`src/rtl/dmx3_64bit_reg.sv`:
```
// dmx3_64bit_reg: 1:3 demultiplexer with one-entry holding registers.
// One input stream is steered by in_sel to one of three ready/valid output
// ports. in_sel = 11 discards the word and bumps a saturating drop counter.
// Each output is a single register with full back-to-back throughput: a port
// can be drained and reloaded on the same edge.

module dmx3_64bit_reg #(
    parameter int WIDTH = 64
) (
    input  logic             clk,
    input  logic             reset_n,
    input  logic [WIDTH-1:0] in_data,
    input  logic [1:0]       in_sel,
    input  logic             in_valid,
    output logic             in_ready,
    output logic [WIDTH-1:0] out0_data,
    output logic             out0_valid,
    input  logic             out0_ready,
    output logic [WIDTH-1:0] out1_data,
    output logic             out1_valid,
    input  logic             out1_ready,
    output logic [WIDTH-1:0] out2_data,
    output logic             out2_valid,
    input  logic             out2_ready,
    output logic             drop_pulse,
    output logic [7:0]       drop_cnt
);

    localparam logic [1:0] SEL_DROP = 2'b11;

    // Per-port holding state, indexed by port number.
    logic [2:0]       valid_q;
    logic [WIDTH-1:0] data_q [3];
    logic [2:0]       out_ready;
    logic [2:0]       load;
    logic             drop_xfer;
    logic             drop_pulse_q;
    logic [7:0]       drop_cnt_q;

    assign out_ready = {out2_ready, out1_ready, out0_ready};

    // Input may enter a port if it is empty or is being drained this cycle;
    // discards are always accepted.
    always_comb begin
        // NOTE: a default on every path keeps always_comb free of inferred latches.
        in_ready = 1'b1;
        case (in_sel)
            2'b00:   in_ready = !valid_q[0] || out_ready[0];
            2'b01:   in_ready = !valid_q[1] || out_ready[1];
            2'b10:   in_ready = !valid_q[2] || out_ready[2];
            default: in_ready = 1'b1;
        endcase
    end

    // Decode the accepted input transfer into a one-hot port load or a drop.
    always_comb begin
        load      = 3'b000;
        drop_xfer = 1'b0;
        if (in_valid && in_ready) begin
            case (in_sel)
                2'b00:   load = 3'b001;
                2'b01:   load = 3'b010;
                2'b10:   load = 3'b100;
                default: drop_xfer = (in_sel == SEL_DROP);
            endcase
        end
    end

    // Holding registers: load wins over drain, so a simultaneous drain and
    // load stays full with the new word; unaddressed ports keep their state.
    always_ff @(posedge clk or negedge reset_n) begin
        if (!reset_n) begin
            valid_q <= 3'b000;
            // NOTE: the data registers are cleared on reset because their
            // contents are visible on the output ports, not just internal storage.
            for (int k = 0; k < 3; k++) begin
                data_q[k] <= '0;
            end
        end else begin
            for (int k = 0; k < 3; k++) begin
                // NOTE: sequential state uses non-blocking assignments so every
                // register samples pre-edge values, independent of statement order.
                valid_q[k] <= load[k] || (valid_q[k] && !out_ready[k]);
                if (load[k]) begin
                    data_q[k] <= in_data;
                end
            end
        end
    end

    // Discard bookkeeping: one-cycle pulse per dropped word, saturating count.
    always_ff @(posedge clk or negedge reset_n) begin
        if (!reset_n) begin
            drop_pulse_q <= 1'b0;
            drop_cnt_q   <= 8'd0;
        end else begin
            drop_pulse_q <= drop_xfer;
            if (drop_xfer && (drop_cnt_q != 8'hFF)) begin
                drop_cnt_q <= drop_cnt_q + 8'd1;
            end
        end
    end

    assign out0_data  = data_q[0];
    assign out1_data  = data_q[1];
    assign out2_data  = data_q[2];
    assign out0_valid = valid_q[0];
    assign out1_valid = valid_q[1];
    assign out2_valid = valid_q[2];
    assign drop_pulse = drop_pulse_q;
    assign drop_cnt   = drop_cnt_q;

endmodule

```
`config.mk`:
```
export PLATFORM = asap7
export DESIGN_NAME = dmx3_64bit_reg
export DESIGN_NICKNAME = d
export VERILOG_FILES = /design/src/rtl/dmx3_64bit_reg.sv
export SDC_FILE = /design/constraint.sdc
export NUM_CORES = 1
export LEC_CHECK = 0
export BUFFER_PORTS_ARGS = -buffer_cell BUFx2_ASAP7_75t_R
export CORE_ASPECT_RATIO = 1.5
export CORE_MARGIN = 0.75
export CORE_UTILIZATION = 50
export CORNER = WC
export DETAILED_ROUTE_END_ITERATION = 6
export PLACE_DENSITY = 0.75
export RECOVER_POWER = 25
export SLEW_MARGIN = 10
export SYNTH_ARGS = -nofsm -noshare
export SYNTH_HDL_FRONTEND = slang
export SYNTH_SLANG_ARGS = --single-unit
```
`constraint.sdc`:
```
# times in ps, capacitances in fF
create_clock -name clk -period 770 [get_ports clk]
set_input_delay 77 -clock clk [delete_from_list [all_inputs] [get_ports clk]]
set_output_delay 77 -clock clk [all_outputs]
set_load 1 [all_outputs]
```
After elaboration in Yosys (flattened, before gate mapping)
Cells that the tools add are included.
Word-level totals
  logic and storage cells: 35
  register bits after elaboration: 204
Cells by class
  $add $sub $neg: 1
  mux-type cells: 5
  reduce and logical (&&, ||, !) cells: 19
  eq/ne operators: 4
Operator list (count)
  3-bit one-hot mux with 3 select lines: 1
  8-bit by 1-bit adder with 8-bit output, second input constant: 1
  8-bit != test, second input constant: 1
  1-bit logical NOT: 6
  1-bit logical OR: 6
  1-bit logical AND: 5
  2-bit == test, second input constant: 2
  3-bit 2-to-1 mux: 1
  1-bit one-hot mux with 3 select lines: 1
  3-bit OR reduction: 1
  2-bit by 1-bit == test with 1-bit output, second input constant: 1
  2-bit logical NOT: 1
  1-bit 2-to-1 mux: 2

Longest topological paths before layout
  depth in word-level cells: 6
  depth in mapped cells: 6
  mapped depth without buffers: 5

Least setup slack after synthesis
OpenSTA, ideal clock, no wires.
  path kind: register -> register
  start: register drop_cnt_q[0], in the netlist drop_cnt[0]
  end: register drop_cnt_q[6], in the netlist drop_cnt[6]
  path slack: 406.0 ps
  period minus slack after synthesis: 364.0 ps
  data arrival time: 353.2 ps
  stages on the path, launching flop included: 5
  path through: DFFASRHQNx1 -> OR4x1 -> OR4x1 -> OR3x1 -> AND2x4
On the way
  word-level cells in the longest chain between the ends: 2
  elaborated cells on any way between the ends: 3
  those cells by class: add/sub (1); eq/ne (1); reduce/logical (1)
Ends and longest elaborated chain
  start: declaration: RTL line 38  | logic [7:0] drop_cnt_q;
  start signal: assignment: RTL line 99  | drop_cnt_q <= drop_cnt_q + 8'd1;
  parallel branches: the longest is 2 deep, another holds 8-bit by 1-bit adder with 8-bit output
Several ways; the timed one is not identified.
A chain may end at the register's enable or synchronous reset.

Worst setup path after layout
  start: register valid_q[1]
  end: register data_q (netlist bit out1_data[22])
On the way
  word-level cells in the longest chain between the ends: 5
Ends and longest elaborated chain
  start: declaration: RTL line 32  | logic [2:0] valid_q;
  start signal: indexed assignment: RTL line 83  | valid_q[k] <= load[k] || (valid_q[k] && !out_ready[k]);
  1-bit logical NOT: RTL line 49  | 2'b01: in_ready = !valid_q[1] || out_ready[1];
  1-bit logical OR: RTL line 49
  1-bit one-hot mux with 3 select lines: RTL line 47  | case (in_sel)
  1-bit logical AND: RTL line 59  | if (in_valid && in_ready) begin
  3-bit 2-to-1 mux: RTL line 59
  end signal: indexed assignment: RTL line 85  | data_q[k] <= in_data;
  end: declaration: RTL line 33  | logic [WIDTH-1:0] data_q [3];
No other way between the ends.

==> impl_metrics.ini <==
[floorplanning]
start_util_pct = 50.48
die_area_um2 = 306.6
coreArea_um2 = 253.0
die_y_um = 21.07
io_pins = 277
row_count = 72
die-width_um = 14.55

[clock_network]
clockBufferDepth = 3
clock_sinks = 204
insertion_delay_ps = 136
cts_setup_buffers = 0
cts_tree = done
clk_pin_slew_ps = 25
cts_root_buffer = BUFx4
htreeDepth = 1
cts_made_buffers = 23

[worst_setup_path]
cp-start-kind = register
crit_required_ps = 891
critPathTopFamily = simple AND/OR/NAND/NOR gates
reg2reg_to = out1_data[22]$_DFFE_PN0P_
max_stage_delay_ps = 129
setup.worst_path.class = reg2reg
cp-end-kind = register
r2r-start = valid_q[1]$_DFF_PN0_
path_cells = OR2x2, AND4x1, BUFx5, NOR2x1, AO21x1
arrival_ps = 626
r2r_cells = 5
r2r_slack_ps = 265
slowest_stage = BUFx5
crit_fanout = 58
cp.buffers_inverters = 1

[synth]
synth-compound-area-share_pct = 14.01
yosys.area.top_type_share_pct = 60.55
synth.yosys.seq_area_share_pct = 60.55
synth_xor_area_share_pct = 0.3768
synth.area.top_cells = DFFASRHQNx1, AO21x1, NOR2x1
synth_area_um2 = 127.7
synthCells = 878
synthAdderAreaFrac_pct = 0
ys_ff_latch = 204
synthSimpleGateAreaFrac_pct = 14.91
postSynthAreaPerCell_um2 = 0.1455
yosys_warnings = 1
synth.distinct_cells = 21
synth_top_cell_by_area = DFFASRHQNx1
synth_comb_area_leader = simple AND/OR/NAND/NOR gates

[run]
drv_cap = 0

[global_route]
grt_pass1_wl_um = 4562
globalRouteOverflowTotal = 0
grt_max_degree = 75
grt_pass1_vias = 9345
grtUsageTotal_pct = 11.36

[timing]
period_share_pct = 65.62
hold_violations = 0
drv_slew = 144
setup_viol = 0
worst_pin_slew_ps = 489.5
finalSetupTns_ps = 0
finClkSkew_ps = 10.47
max_freq_mhz = 1979
maxSlewHeadroom_pct = -52.96
setup_ws_ps = 264.7
min_period_ps = 505.3
rsz0062_at_grt = no

[drt]
vias = 9769
firstDrtPassIters = 4
vias_per_cell = 5.874
dr_wl_m3_um = 1491
drcViolationCount = 0
wl_per_cell_um = 1.733
m4WireLength_um = 336
drtIter0Drc = 341
wl_m2_um = 923
drtAntennaViolNets = 0
wirelength_um = 2882

[min_path]
hold_path_class = in2reg
worstHoldPathCells = 3
whs_endpoint = valid_q[2]$_DFF_PN0_
min_from = in_valid

[placed_design]
gp_congestion = 0.5803
dpl.cell_count = 1469
placed_cell_area_um2 = 158.4
dp_slack_ps = 281.0
hpwlAfterDp_um = 1918
port_buffers = 276

[layout]
fin_cells = 1663
antenna_cells = 0
syn2layout_area_growth_pct = 37.04
design_area_um2 = 175.0
fin_nets = 1578
layout-drive-gt1-share_pct = 36.60

[outcome]
outcome = complete, but fails checks
violations = slew limit

[pwr]
leakagePower_nw = 1554
ir_drop_v = 0.001287
p_per_area_nw_per_um2 = 3961
[cells in the final DEF (no fill, tap or decap), types with 5 or more instances in the layout]
cell type and instances:
OR3x1 5, OR4x1 5, BUFx8 23, NOR2x1 130
INVx1 211, BUFx2 445, DFFASRHQNx1 204, AND2x2 64
OR2x2 5, TIEHIx1 204, AO21x1 194
[stage by stage]
| stage | util, % | hold slack (ps) | power, mW |
|---|---|---|---|
| finish | 69.17 | 11.93 | 0.6931 |
| global route | 69.17 | 4.398 | 0.7183 |
| CTS | 68.80 | 0.002262 | 0.6940 |
| detailed placement | 62.59 | 87.51 | 0.5019 |
| global placement | 62.59 | 86.41 | 0.4994 |
| floorplan | - | 48.75 | 0.4220 |
[logic make-up (layout without fill, tap and decap cells)]
logic type,after synthesis,count (layout)
other,1,204
AOI/OAI and AO/OA,202,202
and+or+nand+nor,215,215
xor gates and xnor gates,3,3
DFF,204,204
buffers and inverters,253,691
[synthesized netlist by cell type, drive strengths merged]
master,n
AND2,65
AND4,2
AO21,194
AO221,1
BUF,42
DFFASRHQN,204
INV,211
NAND2,2
NAND3,1
NOR2,130
OA21,3
OAI21,4
OR2,5
OR3,5
OR4,5
TIEHI,1
XNOR2,3
[area by class of cell]
class	instances	area [µm²]
clock buffers	37	5.395
clock inverters	1	0.08748
fillers	1268	77.99
inverters	211	9.229
multi-input cells	420	37.41
flip-flops and latches	204	77.33
well taps	144	4.199
tie cells	204	8.923
repair buffers	442	32.43
[power breakdown]
group	total, mW	switching (mW)	internal [mW]
combinational	0.210	0.0930	0.116
sequential	0.299	0.0310	0.268
clock	0.184	0.0819	0.102
[flip-flops by register name, indices dropped and copies added, names as in the netlist]
signal,flops
out0_data,64
out1_data,64
drop_cnt,8
valid_q,3
drop_pulse,1
out2_data,64
[worst min-delay path: stages]
cell and delay [ps]:
BUFx2 29, AND4x1 35, AO21x1 30
[metal layers]
metal	GRT usage [%]	part of all wire (%)
M2	23.95	32
M3	24.86	52
M4	3.693	12
M5	3.054	4.5
M6	0	0
M7	0	0
[repair_timing]
| item | in CTS | in global routing |
|---|---|---|
| hold endpoints to repair | 278 | 44 |
| hold buffers | 139 | 17 |
| setup endpoints to repair | 0 | 0 |
[worst max-delay path by stage]
stage / startpoint / endpoint / cells after the start
CTS: valid_q[0]$_DFF_PN0_ / out0_data[13]$_DFFE_PN0P_ / 5
global route: valid_q[1]$_DFF_PN0_ / out1_data[31]$_DFFE_PN0P_ / 5
global placement: out0_ready / out0_data[38]$_DFFE_PN0P_ / 6
detailed placement: out0_ready / out0_data[38]$_DFFE_PN0P_ / 6
finish: valid_q[1]$_DFF_PN0_ / out1_data[22]$_DFFE_PN0P_ / 5
floorplan: drop_cnt[0]$_DFFE_PN0P_ / drop_cnt[6]$_DFFE_PN0P_ / 4
No activity file was read; power rests on OpenSTA's default activity.
